## config.mk

```make
export PLATFORM = ihp-sg13g2
export DESIGN_NAME = fc_mac_seq_flat
export DESIGN_NICKNAME = d
export VERILOG_FILES = /design/src/rtl/fc_mac_seq_if.sv /design/src/rtl/fc_mac_seq.sv /design/src/flat_wrapper.sv
export SDC_FILE = /design/constraint.sdc
export NUM_CORES = 1
export LEC_CHECK = 0
export BUFFER_PORTS_ARGS = -buffer_cell sg13g2_buf_2
export CELL_PAD_IN_SITES_DETAIL_PLACEMENT = 1
export CELL_PAD_IN_SITES_GLOBAL_PLACEMENT = 2
export CORE_MARGIN = 25
export CORE_UTILIZATION = 36
export CTS_BUF_LIST = sg13g2_buf_4 sg13g2_buf_8
export DETAILED_ROUTE_END_ITERATION = 8
export GPL_TIMING_DRIVEN = 0
export HOLD_SLACK_MARGIN = 0.15
export PLACE_DENSITY = 0.86
export SLEW_MARGIN = 20
export SYNTH_ARGS = -nofsm -noshare
export SYNTH_HDL_FRONTEND = slang
export SYNTH_SLANG_ARGS = --single-unit
```

## constraint.sdc

```tcl
create_clock -name clk -period 2.7 [get_ports clk]
set_input_delay 0.27 -clock clk [delete_from_list [all_inputs] [get_ports clk]]
set_output_delay 0.27 -clock clk [all_outputs]
set_load 0.02 [all_outputs]
```

## src/rtl/fc_mac_seq_if.sv

```systemverilog
// Activation-buffer read port and FC MAC control/result bus seen by the FC sequencer.
// The sequencer drives through the master modport; the buffer and MAC datapath use slave.
interface fc_mac_seq_if #(
  parameter int LANES  = 3,
  parameter int ACT_W  = 2,
  parameter int ACC_W  = 10,
  parameter int ADDR_W = 6
);
  logic                          act_avail;
  logic                          act_rd_en;
  logic        [ADDR_W-1:0]      act_rd_addr;
  logic        [LANES*ACT_W-1:0] act_rd_data;
  logic                          mac_clr;
  logic                          mac_en;
  logic        [ADDR_W-1:0]      mac_step;
  logic        [LANES*ACT_W-1:0] mac_lanes;
  logic signed [ACC_W-1:0]       mac_acc0;
  logic signed [ACC_W-1:0]       mac_acc1;

  modport master (
    input  act_avail, act_rd_data, mac_acc0, mac_acc1,
    output act_rd_en, act_rd_addr, mac_clr, mac_en, mac_step, mac_lanes
  );

  modport slave (
    output act_avail, act_rd_data, mac_acc0, mac_acc1,
    input  act_rd_en, act_rd_addr, mac_clr, mac_en, mac_step, mac_lanes
  );
endinterface

```

## src/rtl/fc_mac_seq.sv

```systemverilog
// Sequencer for the BNN VAD fully-connected layer: streams activation words into the
// MAC, then captures both neuron sums and raises a one-cycle done with the decision.
module fc_mac_seq #(
  parameter int N_STEPS = 36,
  parameter int LANES   = 3,
  parameter int ACT_W   = 2,
  parameter int ACC_W   = 10,
  parameter int ADDR_W  = 6
) (
  input  logic                    clk,
  input  logic                    rst_n,
  input  logic                    start,
  input  logic                    abort,
  fc_mac_seq_if.master            bus,
  output logic                    busy,
  output logic                    done,
  output logic                    vad_flag,
  output logic signed [ACC_W-1:0] score0,
  output logic signed [ACC_W-1:0] score1
);

  typedef enum logic [2:0] {
    IDLE   = 3'd0,
    CLR    = 3'd1,
    RUN    = 3'd2,
    DRAIN  = 3'd3,
    SETTLE = 3'd4,
    DECIDE = 3'd5
  } state_t;

  localparam logic [ADDR_W-1:0] LAST_STEP = ADDR_W'(N_STEPS - 1);

  state_t                  state_reg;
  logic [ADDR_W-1:0]       step_reg;
  logic [ADDR_W-1:0]       mac_step_reg;
  logic                    mac_clr_reg;
  logic                    mac_en_reg;
  logic                    done_reg;
  logic                    vad_reg;
  logic signed [ACC_W-1:0] score0_reg;
  logic signed [ACC_W-1:0] score1_reg;
  logic [LANES*ACT_W-1:0]  lanes_gated;
  logic                    rd_fire;

  assign rd_fire = (state_reg == RUN) && bus.act_avail;

  always_ff @(posedge clk or negedge rst_n) begin
    if (!rst_n) begin
      state_reg    <= IDLE;
      step_reg     <= '0;
      mac_step_reg <= '0;
      mac_clr_reg  <= 1'b0;
      mac_en_reg   <= 1'b0;
      done_reg     <= 1'b0;
      vad_reg      <= 1'b0;
      score0_reg   <= '0;
      score1_reg   <= '0;
    end else begin
      mac_clr_reg <= 1'b0;
      done_reg    <= 1'b0;
      // A read issued in the abort cycle must not reach the MAC.
      mac_en_reg  <= rd_fire && !abort;
      if (rd_fire) begin
        mac_step_reg <= step_reg;
      end
      if (abort && (state_reg != IDLE)) begin
        state_reg <= IDLE;
      end else begin
        case (state_reg)
          IDLE: begin
            if (start) begin
              state_reg   <= CLR;
              mac_clr_reg <= 1'b1;
              step_reg    <= '0;
            end
          end
          CLR: state_reg <= RUN;
          RUN: begin
            if (bus.act_avail) begin
              if (step_reg == LAST_STEP) begin
                state_reg <= DRAIN;
              end else begin
                step_reg <= step_reg + 1'b1;
              end
            end
          end
          DRAIN: state_reg <= SETTLE;
          SETTLE: begin
            // Accumulators already hold the last product here, so results are valid with done.
            state_reg  <= DECIDE;
            score0_reg <= bus.mac_acc0;
            score1_reg <= bus.mac_acc1;
            vad_reg    <= ($signed(bus.mac_acc1) > $signed(bus.mac_acc0));
            done_reg   <= 1'b1;
          end
          DECIDE:  state_reg <= IDLE;
          default: state_reg <= IDLE;
        endcase
      end
    end
  end

  genvar gi;
  generate
    for (gi = 0; gi < LANES; gi++) begin : g_lane
      assign lanes_gated[gi*ACT_W +: ACT_W] = mac_en_reg ? bus.act_rd_data[gi*ACT_W +: ACT_W] : '0;
    end
  endgenerate

  assign bus.act_rd_en   = rd_fire;
  assign bus.act_rd_addr = step_reg;
  assign bus.mac_clr     = mac_clr_reg;
  assign bus.mac_en      = mac_en_reg;
  assign bus.mac_step    = mac_step_reg;
  assign bus.mac_lanes   = lanes_gated;

  assign busy     = (state_reg != IDLE);
  assign done     = done_reg;
  assign vad_flag = vad_reg;
  assign score0   = score0_reg;
  assign score1   = score1_reg;

endmodule

```

## src/flat_wrapper.sv

```systemverilog
// flat-port wrapper written by rule: the top's interface ports become plain ports
module fc_mac_seq_flat 
#(
  parameter int N_STEPS = 36,
  parameter int LANES   = 3,
  parameter int ACT_W   = 2,
  parameter int ACC_W   = 10,
  parameter int ADDR_W  = 6
)
  (clk, rst_n, start, abort, busy, done, vad_flag, score0, score1, bus_act_avail, bus_act_rd_data, bus_mac_acc0, bus_mac_acc1, bus_act_rd_en, bus_act_rd_addr, bus_mac_clr, bus_mac_en, bus_mac_step, bus_mac_lanes);
  fc_mac_seq_if #(.LANES(LANES), .ACT_W(ACT_W), .ACC_W(ACC_W), .ADDR_W(ADDR_W)) bus_i ();
  input  logic clk;
  input  logic rst_n;
  input  logic start;
  input  logic abort;
  output logic busy;
  output logic done;
  output logic vad_flag;
  output logic signed [ACC_W-1:0] score0;
  output logic signed [ACC_W-1:0] score1;
  input wire logic [$bits(bus_i.act_avail)-1:0] bus_act_avail;
  input wire logic [$bits(bus_i.act_rd_data)-1:0] bus_act_rd_data;
  input wire logic [$bits(bus_i.mac_acc0)-1:0] bus_mac_acc0;
  input wire logic [$bits(bus_i.mac_acc1)-1:0] bus_mac_acc1;
  output wire logic [$bits(bus_i.act_rd_en)-1:0] bus_act_rd_en;
  output wire logic [$bits(bus_i.act_rd_addr)-1:0] bus_act_rd_addr;
  output wire logic [$bits(bus_i.mac_clr)-1:0] bus_mac_clr;
  output wire logic [$bits(bus_i.mac_en)-1:0] bus_mac_en;
  output wire logic [$bits(bus_i.mac_step)-1:0] bus_mac_step;
  output wire logic [$bits(bus_i.mac_lanes)-1:0] bus_mac_lanes;
  assign bus_i.act_avail = bus_act_avail;
  assign bus_i.act_rd_data = bus_act_rd_data;
  assign bus_i.mac_acc0 = bus_mac_acc0;
  assign bus_i.mac_acc1 = bus_mac_acc1;
  assign bus_act_rd_en = bus_i.act_rd_en;
  assign bus_act_rd_addr = bus_i.act_rd_addr;
  assign bus_mac_clr = bus_i.mac_clr;
  assign bus_mac_en = bus_i.mac_en;
  assign bus_mac_step = bus_i.mac_step;
  assign bus_mac_lanes = bus_i.mac_lanes;
  fc_mac_seq #(.N_STEPS(N_STEPS), .LANES(LANES), .ACT_W(ACT_W), .ACC_W(ACC_W), .ADDR_W(ADDR_W)) u_core (.clk(clk), .rst_n(rst_n), .start(start), .abort(abort), .bus(bus_i), .busy(busy), .done(done), .vad_flag(vad_flag), .score0(score0), .score1(score1));
endmodule
```

## ihp-sg13g2_excerpts/config.mk

```make
# Some lines of ihp-sg13g2/config.mk
# The design's config.mk overrides what is set with ?=.
export DONT_USE_CELLS += \
sg13g2_lgcp_1 \
sg13g2_sighold \
sg13g2_slgcp_1 \
sg13g2_dfrbp_2
export IO_PLACER_V ?= Metal2
export IO_PLACER_H ?= Metal3
export MIN_ROUTING_LAYER    ?= Metal2
export MAX_ROUTING_LAYER    ?= Metal5
```

## ihp-sg13g2_excerpts/tech.lef

```lef
# Some lines of ihp-sg13g2/lef/sg13g2_tech.lef
LAYER Metal1
  TYPE ROUTING ;
  DIRECTION HORIZONTAL ;
  PITCH 0.42 ;
  WIDTH 0.16 ;
END Metal1
LAYER Metal2
  TYPE ROUTING ;
  DIRECTION VERTICAL ;
  PITCH 0.48 ;
  WIDTH 0.20 ;
END Metal2
LAYER Metal3
  TYPE ROUTING ;
  DIRECTION HORIZONTAL ;
  PITCH 0.42 ;
  WIDTH 0.20 ;
END Metal3
LAYER Metal4
  TYPE ROUTING ;
  DIRECTION VERTICAL ;
  PITCH 0.48 ;
  WIDTH 0.20 ;
END Metal4
LAYER Metal5
  TYPE ROUTING ;
  DIRECTION HORIZONTAL ;
  PITCH 0.42 ;
  WIDTH 0.20 ;
END Metal5
# Some lines of ihp-sg13g2/lef/sg13g2_stdcell.lef
SITE CoreSite
  CLASS CORE ;
  SIZE 0.48 BY 3.78 ;
END CoreSite
```

## ihp-sg13g2_excerpts/setRC.tcl

```tcl
# Some lines of ihp-sg13g2/setRC.tcl
# Resistance in kohm and capacitance in pF, per um of wire. Final timing uses extracted values instead.
set_layer_rc -layer Metal2 -resistance 2.53519E-03 -capacitance 1.69121E-04
set_layer_rc -layer Metal3 -resistance 1.54329E-03 -capacitance 1.82832E-04
set_layer_rc -layer Metal4 -resistance 6.31424E-04 -capacitance 1.66454E-04
set_layer_rc -layer Metal5 -resistance 6.84051E-04 -capacitance 8.57431E-05
set_wire_rc -signal -resistance 2.07259E-03 -capacitance 1.73072E-04
set_wire_rc -clock -resistance 2.48603E-03 -capacitance 1.44812E-04
```

## ihp-sg13g2_excerpts/cells.lib

```liberty
/* An excerpt, not the whole library; the values are those that the flow read. Cells: for some kinds
   of gate, the type with the most instances after synthesis of the first run. Some cells of the
   worst setup path after synthesis of the first run are included. Some of that path's arcs have
   their delay table, in full. Further tables are examples, with their first few index points only.
   Other cells, attributes and tables are omitted. */
/* ihp-sg13g2/lib/sg13g2_stdcell_typ_1p20V_25C.lib */
library (sg13g2_stdcell_typ_1p20V_25C) {
  delay_model : table_lookup;
  capacitive_load_unit (1,pf);
  leakage_power_unit : "1pW";
  time_unit : "1ns";
  voltage_unit : "1V";
  nom_temperature : 25;
  nom_voltage : 1.2;
  operating_conditions (sg13g2_stdcell_typ_1p20V_25C) {
    process : 1;
    temperature : 25;
    voltage : 1.2;
  }
  power_lut_template (POWER_7x7ds1) {
    variable_1 : input_transition_time;
    variable_2 : total_output_net_capacitance;
  }
  lu_table_template (TIMING_DELAY_7x7ds1) {
    variable_1 : input_net_transition;
    variable_2 : total_output_net_capacitance;
  }
  power_lut_template (passive_POWER_7x1ds1) {
    variable_1 : input_transition_time;
  }
  cell (sg13g2_and4_2) {
    area : 16.3296;
    pin (X) {
      direction : "output";
      function : "(A*B*C*D)";
      max_capacitance : 0.6;
      timing () {
        related_pin : "B";
        timing_sense : positive_unate;
        timing_type : combinational;
        cell_rise (TIMING_DELAY_7x7ds1) {
          index_1 ("0.0186, 0.0966, 0.174, 0.3294, 0.6408, 1.263, 2.5074");
          index_2 ("0.001, 0.0468, 0.078, 0.1296, 0.216, 0.36, 0.6");
          values ( \
            "0.155848, 0.25536, 0.30266, 0.376285, 0.496737, 0.69657, 1.02923", \
            "0.186775, 0.286222, 0.333966, 0.40784, 0.528726, 0.729299, 1.0614", \
            "0.213057, 0.31363, 0.361474, 0.435589, 0.556512, 0.756445, 1.08883", \
            "0.255704, 0.359395, 0.407489, 0.482379, 0.603375, 0.803227, 1.13588", \
            "0.320903, 0.430683, 0.48027, 0.554422, 0.675076, 0.875278, 1.20759", \
            "0.414826, 0.538418, 0.589043, 0.663242, 0.784082, 0.982781, 1.3152", \
            "0.547761, 0.693038, 0.749237, 0.828113, 0.949777, 1.14785, 1.47862" \
          );
        }
      }
    }
    pin (A) {
      direction : "input";
      capacitance : 0.00237367;
    }
    pin (B) {
      direction : "input";
      capacitance : 0.00249258;
    }
    pin (C) {
      direction : "input";
      capacitance : 0.00249039;
    }
    pin (D) {
      direction : "input";
      capacitance : 0.0024971;
    }
  }
  cell (sg13g2_dfrbpq_1) {
    area : 48.9888;
    cell_leakage_power : 510.516;
    pin (Q) {
      direction : "output";
      function : "IQ";
      max_capacitance : 0.3;
    }
    pin (CLK) {
      direction : "input";
      capacitance : 0.00276968;
      internal_power () {
        rise_power (passive_POWER_7x1ds1) {
          index_1 ("0.0186, 0.0966, 0.174");
          values ( \
            "0.0110468, 0.0106605, 0.0106869" \
          );
        }
      }
    }
    pin (D) {
      direction : "input";
      capacitance : 0.00141962;
    }
    pin (RESET_B) {
      direction : "input";
      capacitance : 0.00508666;
    }
    ff (IQ,IQN) {
      clear : "RESET_B'";
      clocked_on : "CLK";
      next_state : "D";
    }
  }
  cell (sg13g2_mux2_1) {
    area : 18.144;
    cell_leakage_power : 246.339;
    pin (X) {
      direction : "output";
      function : "(!S*A0)+(S*A1)";
      max_capacitance : 0.3;
      internal_power () {
        related_pin : "S";
        rise_power (POWER_7x7ds1) {
          index_1 ("0.0186, 0.0966, 0.174");
          index_2 ("0.001, 0.0234, 0.039");
          values ( \
            "0.00907677, 0.00945737, 0.00948487", \
            "0.00898543, 0.00934673, 0.00940513", \
            "0.00895423, 0.00924473, 0.00930633" \
          );
        }
      }
    }
    pin (A0) {
      direction : "input";
      capacitance : 0.00278055;
    }
    pin (A1) {
      direction : "input";
      capacitance : 0.00288461;
    }
    pin (S) {
      direction : "input";
      capacitance : 0.00505031;
    }
  }
  cell (sg13g2_nand2_1) {
    area : 7.2576;
    cell_leakage_power : 81.2456;
    pin (Y) {
      direction : "output";
      function : "!(A*B)";
      max_capacitance : 0.3;
    }
    pin (A) {
      direction : "input";
      capacitance : 0.00288593;
    }
    pin (B) {
      direction : "input";
      capacitance : 0.00297812;
    }
  }
  cell (sg13g2_o21ai_1) {
    area : 9.072;
    cell_leakage_power : 126.64;
    pin (Y) {
      direction : "output";
      function : "!((A1+A2)*B1)";
      max_capacitance : 0.3;
      timing () {
        related_pin : "A2";
        timing_sense : negative_unate;
        timing_type : combinational;
        cell_rise (TIMING_DELAY_7x7ds1) {
          index_1 ("0.0186, 0.0966, 0.174, 0.3294, 0.6408, 1.263, 2.5074");
          index_2 ("0.001, 0.0234, 0.039, 0.0648, 0.108, 0.18, 0.3");
          values ( \
            "0.0584838, 0.216364, 0.323736, 0.501108, 0.797254, 1.29094, 2.11355", \
            "0.0878974, 0.251992, 0.359716, 0.537206, 0.834034, 1.32767, 2.1505", \
            "0.108542, 0.286795, 0.394957, 0.572486, 0.869307, 1.3633, 2.186", \
            "0.138326, 0.351492, 0.466028, 0.646014, 0.942668, 1.43697, 2.25916", \
            "0.182284, 0.454787, 0.590403, 0.787454, 1.09313, 1.58775, 2.4096", \
            "0.246029, 0.602823, 0.773941, 1.01491, 1.36082, 1.8818, 2.7062", \
            "0.341258, 0.812032, 1.03885, 1.34698, 1.78162, 2.39048, 3.28783" \
          );
        }
      }
    }
    pin (A1) {
      direction : "input";
      capacitance : 0.00337155;
    }
    pin (A2) {
      direction : "input";
      capacitance : 0.0033406;
    }
    pin (B1) {
      direction : "input";
      capacitance : 0.00320963;
    }
  }
}
```

# == Word level (Yosys, flattened, before mapping) ==
# Cells that the tools add are included.
# word_totals
ff_bits,39
inputBits,31
out_inout_bits,44
wordCells,50
# classes
add_sub_neg,1
order_cmp,1
eq_ne,11
mux,17
bitwise,1
n_reduce_logical,10
# ops
operator,count
2-to-1 mux 6 bit,3
one-hot mux 3 bit (5 select lines),1
2-to-1 mux 3 bit,4
one-hot mux 6 bit (2 select lines),1
greater-than comparator 10 bit,1
"adder 6 x 1 -> 6 bit, second input constant",1
"equality test 3 x 2 -> 1 bit, second input constant",2
"equality test 6 bit, second input constant",1
2-to-1 mux 2 bit,3
"!= test 2 bit, second input constant",3
"!= test 3 bit, second input constant",2
2-to-1 mux 1 bit,5
AND reduction 5 bit,1
"equality test 3 x 1 -> 1 bit, second input constant",1
"equality test 3 bit, second input constant",1
logical AND 1 bit,3
logical NOT 3 bit,1
"!= test 3 x 2 -> 1 bit, second input constant",1
AND reduction 3 bit,1
nonzero test 3 bit,1
AND reduction 2 bit,1
nonzero test 2 bit,1
logical NOT 1 bit,1
inverter 1 bit,1

# == Longest topological paths before layout ==
# Gate-level depths: netlist of the first run.
# logic_depth
depth_word,5
depth_mapped,7
mapped_depth_nobuf,5

# == Worst setup path before layout of the first run ==
# OpenSTA, ideal clock, no wires.
# synth_timing
kind,in2reg
from,in start
to,"reg u_core.step_reg[5], in the netlist u_core.bus.act_rd_addr[5]"
setup_ns,0.118
t_arrival_ns,0.873
required_time_ns,2.582
slack_ns,1.710
cell_stages,5
path_buffers,0
cell_sequence,inv_1 > o21ai_1 > and4_2 > nand3_1 > mux2_1
# synth_between
elab_chain_cells,2
# synth_rtl
item,line,source
from (decl),flat_wrapper.sv:14,input logic start;
!= test 2 bit (no source line),--,
AND reduction 5 bit (no source line),--,
to (signal assigned),fc_mac_seq.sv:83,step_reg <= step_reg + 1'b1;
to (decl),fc_mac_seq.sv:34,logic [ADDR_W-1:0] step_reg;
# Every way passes these cells.
# A chain may end at the register's enable or synchronous reset.

# == Final worst setup path of the first run ==
# layout_timing
from,reg u_core.state_reg[1]
to,"reg u_core.score0_reg[2], in the netlist u_core.score0[2]"
# layout_between
elab_chain_cells,4
elab_cells_between_ends,5
classes_between,1 x eq/ne; 1 x bitwise; 3 x reduce/logical
# layout_rtl
item,line,source
from (decl),fc_mac_seq.sv:33,state_t state_reg;
from (signal assigned),fc_mac_seq.sv:49,state_reg <= IDLE;
from (signal assigned),fc_mac_seq.sv:67,state_reg <= IDLE;
from (signal assigned),fc_mac_seq.sv:72,state_reg <= CLR;
nonzero test 3 bit,fc_mac_seq.sv:66,if (abort && (state_reg != IDLE)) begin
logical AND 1 bit,fc_mac_seq.sv:66,
inverter 1 bit (no source line),--,
AND reduction 2 bit (no source line) *,--,
to (signal assigned),fc_mac_seq.sv:91,score0_reg <= bus.mac_acc0;
to (decl),fc_mac_seq.sv:40,logic signed [ACC_W-1:0] score0_reg;
# Mark *: on every way between the ends. The rest lies on a longest branch, timed or not.

# == Use of the excerpt's cells after synthesis of the first run ==
# synth_cell_usage
cell_type,count,area_um2
dfrbpq_1,39,1910.6
mux2_1,23,417.3
nand2_1,15,108.9
o21ai_1,11,99.8
and4_2,1,16.3
other types (24),78,731.2
all cells,167,3284.0

# == Worst setup path after synthesis of the first run, arc by arc ==
# OpenSTA, ideal clock, no wires.
# synth_path_start
kind,in2reg
input_arrival_ns,0.2700
# synth_path_arcs
cell_type,pins,edges,input_slew_ns,output_load_pF,cell_delay_ns
inv_1,A to Y,rise to fall,0.0000,0.0062,0.0258
o21ai_1,A2 to Y,fall to rise,0.0218,0.0086,0.1135
and4_2,B to X,rise to rise,0.1209,0.0126,0.2203
nand3_1,C to Y,rise to fall,0.0625,0.0050,0.0964
mux2_1,S to X,fall to rise,0.0885,0.0014,0.1467
# synth_capture
t_arrival_ns,0.8726
required_time_ns,2.5823
slack_ns,1.7097

==> results.json, run 1 <==
{
  "hold_class": "in -> reg",
  "drc": 0,
  "rsz0062_at_grt": "no",
  "synth-main-ff-cell": "dfrbpq_1",
  "drive_gt1_share_pct": 34.5,
  "worstPathRequired_ps": 2810,
  "drv_cap": 0,
  "dr.first_iter.drc_count": 74,
  "ys_types": 29,
  "avgSynthCellArea_um2": 19.7,
  "nets": 293,
  "vdd_drop_max_mv": 2.61,
  "placed_cells": 251,
  "dr.pass1.iters": 4,
  "hold_buffers": 0,
  "fin_util_pct": 48.3,
  "dieArea_um2": 21200,
  "r2r-start": "u_core.state_reg[1]",
  "postSynthCellCount": 167,
  "diodes": 0,
  "holdPathStages": 2,
  "fin_area_um2": 4160,
  "start_util_pct": 38.1,
  "clock-sinks": 39,
  "min-delay-start": "abort",
  "dpl_cell_area_um2": 4030,
  "leakagePower_uw": 0.277,
  "startpoint_type": "flip-flop",
  "grt_pass1_wl_mm": 11.9,
  "numPortBuffers": 74,
  "yosysTopAreaCell": "dfrbpq_1",
  "worstSetupPathType": "reg -> reg",
  "syn_nets": 198,
  "hold_viol_final": 0,
  "netlist_top_cells_area": "dfrbpq_1, mux2_1, nand2_1",
  "final_cells": 261,
  "antenna_found_initial": 0,
  "synthTopCellsByCount": "dfrbpq_1, mux2_1, nand2_1",
  "die_h_um": 146,
  "critPathLaunch": "u_core.state_reg[1]",
  "n_tap_cell": 0,
  "gr-total-overflow": 0,
  "dr_total_vias": 1465,
  "ys_ff_latch": 39,
  "status": "finished clean",
  "cts_setup_buffers": 0,
  "cts_tree": "done",
  "grt_max_degree": 9,
  "r2r_cells": 8,
  "ant_nets": 0,
  "grt_pass1_vias": 1634,
  "drt-metal2-wl_mm": 4.09,
  "clk_path_buf_depth": 2,
  "end_kind": "flip-flop",
  "arrival_ps": 1480,
  "wl_per_cell_um": 30.3,
  "die_w_um": 146,
  "dp_hpwl_mm": 6.62,
  "crit_fanout": 8,
  "setup_viol": 0,
  "dr_wl_metal3_mm": 3.80,
  "synth_top_area_share_pct": 58.2,
  "cts_root_buf": "buf_4",
  "tns_ps": 0,
  "cts_buffers": 9,
  "core_um2": 8620,
  "area_growth_pct": 26.8,
  "rows": 24,
  "wl_metal4_um": 5,
  "finalWirelength_mm": 7.90,
  "ctsResizeCount": 0,
  "skew_ps": 5.29,
  "drv_fanout": 0,
  "yosysMostFrequentCell": "dfrbpq_1",
  "grtUsageTotal_pct": 5.17,
  "via_per_inst": 5.61,
  "powerDensity_nw_per_um2": 459,
  "slew_viol_final": 0,
  "ys_seq_area_share_pct": 58.2,
  "clkTransAtPathRegs_ps": 40,
  "period_share_pct": 50.7,
  "worst_pin_slew_ps": 245,
  "boundaryPins": 75,
  "fmax_ghz": 0.730,
  "h-tree-depth": 3,
  "relSlewSlack_pct": 90.2,
  "syn_area_um2": 3280,
  "worstSkewPairLatency_ps": 230,
  "place_congestion": 0.570,
  "synth_warnings": 1,
  "fin_crit_ps": 1370
}
[layout make-up]
class	instances	area, um^2
buffer	5	68.9
clock buffer	9	131
clock inverter	1	5.44
fill	586	4460
inverter	11	59.9
multi-input combinational	112	1240
sequential	39	1910
timing repair buffer	84	744
[power breakdown]
part           total (uW)  internal, uW  switching, uW
clock network         252           123            128
logic                 537           242            295
registers            1120          1050           69.1
[stage by stage]
step	setup slack (ps)	hold WS, ps	power [uW]
after floorplan	1710	311	1430
after global placement	1560	272	1660
after detailed placement	1240	279	1680
after CTS	1310	188	1930
after global routing	1240	187	2010
final	1330	194	1910
[worst paths after layout]
check | endpoint | slack [ps]
max | u_core.score0[2] | 1330
min | u_core.state_reg[2] | 190
max reg2reg | u_core.score0[2] | 1330
min reg2reg | u_core.score1[3] | 290
max in group asynchronous | u_core.score0[1] | 1940
min in group asynchronous | u_core.state_reg[2] | 350
[layout by cell type, fill, tap and decap left out, types with 4 or more instances in the layout]
master | synthesis | layout
buf_1 | 1 | 11
inv_1 | 11 | 12
dfrbpq_1 | 39 | 39
a21oi_1 | 5 | 5
buf_4 | 2 | 11
o21ai_1 | 11 | 11
nor2_1 | 11 | 11
and2_1 | 10 | 10
nand2_1 | 15 | 15
mux2_1 | 23 | 23
nor2b_1 | 4 | 4
buf_2 | 1 | 75
nand2b_1 | 8 | 8
nand3_1 | 4 | 4
[per-layer routing]
metal	up-vias	GRT usage (%)	part of all wire, %
Metal5	-	0	0
Metal4	0	0	0.063
Metal3	2	8.59	48
Metal2	664	12.5	52
Metal1	799	-	-
[critical path, cell delays in order, from the launching register on]
cell and delay (ps):
dfrbpq_1 190, buf_8 80, nor2_1 40, nand3b_1 50
buf_4 100, buf_1 180, buf_4 160, buf_1 220
mux2_1 210
[cell families after synthesis]
kind of cell,count (synthesis),synth area share [%]
flip-flops,39,58.2
buffers and inverters,16,3.92
multiplexers,23,12.7
AND/OR/NAND/NOR,67,18.3
AO/OA/AOI/OAI,21,6.46
XOR/XNOR,1,0.442
Power figures use the tool's default switching activity.
==> inputs of run 2 (changes only) <==
--- a/config.mk
+++ b/config.mk
@@ -9,12 +9,12 @@
 export CELL_PAD_IN_SITES_DETAIL_PLACEMENT = 1
 export CELL_PAD_IN_SITES_GLOBAL_PLACEMENT = 2
 export CORE_MARGIN = 25
-export CORE_UTILIZATION = 36
+export CORE_UTILIZATION = 33
 export CTS_BUF_LIST = sg13g2_buf_4 sg13g2_buf_8
 export DETAILED_ROUTE_END_ITERATION = 8
 export GPL_TIMING_DRIVEN = 0
 export HOLD_SLACK_MARGIN = 0.15
-export PLACE_DENSITY = 0.86
+export PLACE_DENSITY = 0.79
 export SLEW_MARGIN = 20
 export SYNTH_ARGS = -nofsm -noshare
 export SYNTH_HDL_FRONTEND = slang
==> constraint.sdc (replaced) <==
create_clock -name clk -period 1.4 [get_ports clk]
set_input_delay 0.14 -clock clk [delete_from_list [all_inputs] [get_ports clk]]
set_output_delay 0.14 -clock clk [all_outputs]
set_load 0.02 [all_outputs]
==> run 2 against run 1 <==
Total power grew 96%. Largest cell class unchanged. Non-clock buffer count grew 23. First-iteration DRC count grew 42%. Worst setup slack lost 1200 ps. Via count grew 4.5%. Clock skew is essentially flat. Sequential share of layout area shrank 3.8 points. Sequential cell count is the same. Register-to-register slack lost 1200 ps. Count of clock-buffer cells in the layout is the same.
==> results.json, run 2 (same netlist as run 1, synthesis figures left out) <==
{
  "antenna_found_initial": 0,
  "layout_setup_ws_ps": 150,
  "rows": 26,
  "boundaryPins": 75,
  "intPower_uw": 2770,
  "layout_common_cells": "buf_2, dfrbpq_1, mux2_1, dlygate4sd3_1, nand2_1",
  "via_per_inst": 5.39,
  "grt_max_degree": 9,
  "vdd_drop_max_mv": 5.78,
  "relSlewSlack_pct": 90.8,
  "r2r_cells": 8,
  "area_growth_pct": 38.4,
  "slew_viol_final": 0,
  "status": "finished clean",
  "dr.pass1.iters": 3,
  "drt-metal2-wl_mm": 4.79,
  "worst_pin_slew_ps": 231,
  "rsz0062_at_grt": "no",
  "fin_crit_ps": 1250,
  "dr_wl_metal3_mm": 3.69,
  "cts_setup_buffers": 0,
  "ant_nets": 0,
  "drv_cap": 0,
  "wl_per_cell_um": 29.9,
  "arrival_ps": 1110,
  "worstPathRequired_ps": 1260,
  "start_util_pct": 33.8,
  "clock-sinks": 39,
  "gr-total-overflow": 0,
  "hold_ws_ps": 180,
  "grt_pass1_vias": 1692,
  "clock_power_share_pct": 13.3,
  "dr.first_iter.drc_count": 105,
  "cts_buffers": 9,
  "leakagePower_uw": 0.329,
  "numPortBuffers": 74,
  "worstReg2RegEnd": "u_core.score1[6]",
  "fin_util_pct": 46.8,
  "h-tree-depth": 3,
  "grt_pass1_wl_mm": 12.4,
  "clk_path_buf_depth": 2,
  "worstSkewPairLatency_ps": 230,
  "dieArea_um2": 22400,
  "worstSetupPathType": "in -> out",
  "switching_power_uw": 970,
  "finalWirelength_mm": 8.48,
  "dp_slack_ps": -45.9,
  "power_frac_comb_pct": 28.8,
  "die_h_um": 150,
  "drv_fanout": 0,
  "p_seq_share_pct": 57.9,
  "cts_root_buf": "buf_4",
  "grtUsageTotal_pct": 5.33,
  "hold_viol_final": 0,
  "crit_fanout": 8,
  "cts_tree": "done",
  "rrSetupSlack_ps": 160,
  "skew_ps": 5.00,
  "dp_hpwl_mm": 6.48,
  "hold_end": "u_core.state_reg[0]",
  "r2r-start": "u_core.state_reg[1]",
  "p_sw_share_pct": 25.9,
  "wl_metal4_um": 6,
  "dr_total_vias": 1531,
  "hold_class": "in -> reg",
  "startpoint_type": "primary input",
  "period_share_pct": 89.3,
  "powerDensity_nw_per_um2": 823,
  "n_tap_cell": 0,
  "holdPathStages": 3,
  "die_w_um": 150,
  "fin_area_um2": 4550,
  "setup_viol": 0,
  "layout_commonest_cell": "buf_2",
  "end_kind": "output pin",
  "fmax_ghz": 0.800,
  "diodes": 0,
  "place_congestion": 0.567,
  "nets": 316,
  "drc": 0,
  "min-delay-start": "abort",
  "clkTransAtPathRegs_ps": 40,
  "dpl_cell_area_um2": 4030,
  "drive_gt1_share_pct": 32.7,
  "core_um2": 9720
}
==> run 2: cell count changes in the layout (fill, tap and decap cells not counted) <==
cell	change
buf_2	+3
dlygate4sd3_1	+23
buf_1	-3
==> run 2: how the worst max path moves through the flow <==
| stage | start | end | slack (ps) | cells after the start |
|---|---|---|---|---|
| CTS | u_core.state_reg[1] | u_core.score0[6] | 50 | 8 |
| finish | bus_act_avail | bus_act_rd_en | 150 | 7 |
| floorplan | u_core.state_reg[2] | u_core.bus.act_rd_addr[5] | 440 | 5 |
| detailed placement | u_core.state_reg[1] | u_core.score0[2] | -50 | 8 |
| global placement | u_core.state_reg[2] | u_core.bus.act_rd_addr[5] | 360 | 5 |
| global route | u_core.state_reg[2] | bus_act_rd_en | 7 | 6 |
==> run 2: layer usage <==
layer / vias up / GRT usage, % / share of wire (%)
Metal1: 840 / - / -
Metal2: 689 / 13.8 / 56
Metal3: 2 / 8.18 / 43
Metal4: 0 / 0 / 0.071
Metal5: - / 0 / 0
==> run 2: final cells by class <==
| cell class | instances | area [um^2] |
|---|---|---|
| plain buffers | 5 | 68.9 |
| clock buffers | 9 | 131 |
| clock inverters | 1 | 5.44 |
| fillers | 663 | 5170 |
| inverters | 11 | 59.9 |
| multi-input cells | 112 | 1240 |
| flip-flops and latches | 39 | 1910 |
| repair buffers | 107 | 1120 |
==> run 2: what timing repair did <==
| item | in CTS | in global routing |
|---|---|---|
| hold endpoints to repair | 24 | 0 |
| resized for setup | 1 | 2 |
| hold buffers | 23 | 0 |
| gates cloned | 0 | 0 |
| endpoints found under the setup margin | 8 | 12 |
==> run 2: per-stage QoR <==
stage | TNS [ps] | cells | total power (uW)
after detailed placement | -286 | 251 | 3240
after floorplan | 0 | 167 | 2760
final | 0 | 284 | 3740
after CTS | 0 | 284 | 3780
after global routing | 0 | 284 | 3940
after global placement | 0 | 241 | 3210
==> run 2: power by group through the flow <==
stage / clock network, uW / logic, uW / registers [uW]
3_3_place_gp: 0 / 1030 / 2170
6_report: 497 / 1080 / 2160
5_1_grt: 549 / 1190 / 2200
4_1_cts: 509 / 1110 / 2170
3_5_place_dp: 0 / 1060 / 2180
2_1_floorplan: 0 / 407 / 2360
==> run 2: critical path, stage by stage <==
cell,delay [ps]
dlygate4sd3_1,360
buf_2,80
nand3_1,40
buf_1,90
buf_1,220
inv_1,70
buf_2,110
==> inputs of run 3 (changes only) <==
--- a/config.mk
+++ b/config.mk
@@ -8,6 +8,7 @@
 export BUFFER_PORTS_ARGS = -buffer_cell sg13g2_buf_2
 export CELL_PAD_IN_SITES_DETAIL_PLACEMENT = 1
 export CELL_PAD_IN_SITES_GLOBAL_PLACEMENT = 2
+export CORE_ASPECT_RATIO = 0.8
 export CORE_MARGIN = 25
 export CORE_UTILIZATION = 33
 export CTS_BUF_LIST = sg13g2_buf_4 sg13g2_buf_8
==> run 3 against run 2 <==
Final area up 0.12%. Via count increased by 5.3%. Worst hold slack gained 3.5 ps. Sequential share of layout area is 0.050 points lower. Total power hardly changed. Critical path depth did not move. Die area up 0.27%. Sequential cell count did not move. Non-clock buffer count up 1. First-iteration DRC count up 19%. Cell count grew 0.35%. Critical endpoint unchanged. Largest cell class unchanged.
==> results.json, run 3 (same netlist as run 1, synthesis figures left out) <==
{
  "status": "finished clean",
  "die_w_um": 162,
  "startpoint_type": "primary input",
  "h-tree-depth": 3,
  "switching_power_uw": 971,
  "dieArea_um2": 22500,
  "skew_ps": 5.26,
  "slowest_stage": "dlygate4sd3_1",
  "grtUsageTotal_pct": 5.33,
  "fin_crit_ps": 1260,
  "intPower_uw": 2770,
  "wl_per_cell_um": 30.7,
  "grt_pass1_wl_mm": 12.8,
  "path_delay_family": "buffers and inverters",
  "vdd_drop_max_mv": 4.86,
  "rsz0062_at_grt": "no",
  "gr-total-overflow": 0,
  "power_frac_comb_pct": 29.0,
  "worstSetupPathType": "in -> out",
  "dp_hpwl_mm": 6.69,
  "drc": 0,
  "p_sw_share_pct": 26.0,
  "hold_class": "in -> reg",
  "core_um2": 9640,
  "grt_max_degree": 9,
  "cp_slowest_stage_delay_ps": 360,
  "drv_cap": 0,
  "hold_viol_final": 0,
  "cts_tree": "done",
  "ant_nets": 0,
  "cp_num_buf_inv": 6,
  "area_growth_pct": 38.6,
  "nets": 317,
  "dpl_cell_area_um2": 4040,
  "clock-sinks": 39,
  "powerDensity_nw_per_um2": 822,
  "grt_pass1_vias": 1775,
  "clkTransAtPathRegs_ps": 40,
  "dr_total_vias": 1612,
  "worstSkewPairLatency_ps": 230,
  "relSlewSlack_pct": 89.7,
  "arrival_ps": 1120,
  "die_h_um": 139,
  "cts_buffers": 9,
  "drv_fanout": 0,
  "tns_ps": 0,
  "slew_viol_final": 0,
  "worstPathRequired_ps": 1260,
  "crit_fanout": 8,
  "fin_area_um2": 4550,
  "crit_path_cell_trace": "dlygate4sd3_1 -> buf_2 -> nand3_1 -> buf_1 -> buf_1 -> inv_1 -> buf_2",
  "antenna_found_initial": 0,
  "place_congestion": 0.563,
  "diodes": 0,
  "boundaryPins": 75,
  "rows": 23,
  "setup_viol": 0,
  "start_util_pct": 34.1,
  "dr.pass1.iters": 4,
  "hold_ws_ps": 183,
  "dr.first_iter.drc_count": 125,
  "worst_pin_slew_ps": 259,
  "layout_common_cells": "buf_2, dfrbpq_1, mux2_1, dlygate4sd3_1, nand2_1",
  "end_kind": "output pin",
  "cts_root_buf": "buf_4",
  "period_share_pct": 90.0,
  "fmax_ghz": 0.794,
  "p_seq_share_pct": 58.0,
  "drive_gt1_share_pct": 32.3,
  "n_tap_cell": 0,
  "clk_path_buf_depth": 2,
  "layout_setup_ws_ps": 140,
  "dp_slack_ps": -53.1,
  "clock_power_share_pct": 13.0,
  "layout_commonest_cell": "buf_2",
  "via_per_inst": 5.66,
  "numPortBuffers": 74,
  "finalWirelength_mm": 8.74,
  "leakagePower_uw": 0.324
}
run 3: changes by cell type in the layout (fill, tap and decap cells not counted), sizes merged:
| cell | delta |
|---|---|
| buf | +1 |
run 3: final cells by class:
type / instances / area, um^2
fillers: 663 / 5090
flip-flops and latches: 39 / 1910
multi-input cells: 112 / 1240
repair buffers: 108 / 1130
clock buffers: 9 / 131
plain buffers: 5 / 68.9
inverters: 11 / 59.9
clock inverters: 1 / 5.44
run 3: path summary, 6_finish.rpt:
path / from / endpoint / slack [ps] / cells past startpoint
max reg2reg: u_core.state_reg[0] / u_core.score0[5] / 160 / 7
max in group asynchronous: rst_n / u_core.score1[0] / 730 / 3
min in group asynchronous: rst_n / u_core.state_reg[0] / 370 / 2
min reg2reg: u_core.bus.mac_step[1] / u_core.bus.mac_step[1] / 290 / 2
min: abort / u_core.state_reg[0] / 180 / 3
max: bus_act_avail / bus_act_rd_en / 140 / 7
run 3: timing repair:
item,CTS,global route
gates resized for setup,1,1
hold buffers,23,0
hold endpoints to repair,24,0
setup buffers,0,0
setup endpoints to repair,8,13
pin swaps,0,0
run 3: worst reg2reg max path: cells and delay by family, from the launching register on:
kind / cells / stage delay, ps
flip-flops: 1 / 250
AND/OR/NAND/NOR: 2 / 130
multiplexers: 1 / 200
buffers and inverters: 4 / 550
run 3: power by group through the flow:
stage | combinational (uW) | clock (uW) | sequential, uW
floorplan | 407 | 0 | 2360
global placement | 1040 | 0 | 2180
detailed placement | 1060 | 0 | 2190
CTS | 1100 | 506 | 2170
global route | 1190 | 549 | 2200
finish | 1080 | 488 | 2170
run 3: per-layer routing:
layer | wire length, um | GRT usage (%)
Metal2 | 4670 | 13.2
Metal3 | 3950 | 8.62
Metal4 | 126 | 0
Metal5 | 0 | 0
run 3: through the flow:
stage	util, %	std cells	power, uW
3_5_place_dp	41.9	252	3250
5_1_grt	47.2	285	3940
4_1_cts	47.2	285	3780
3_3_place_gp	41.0	241	3220
6_report	47.2	285	3740
2_1_floorplan	-	167	2760
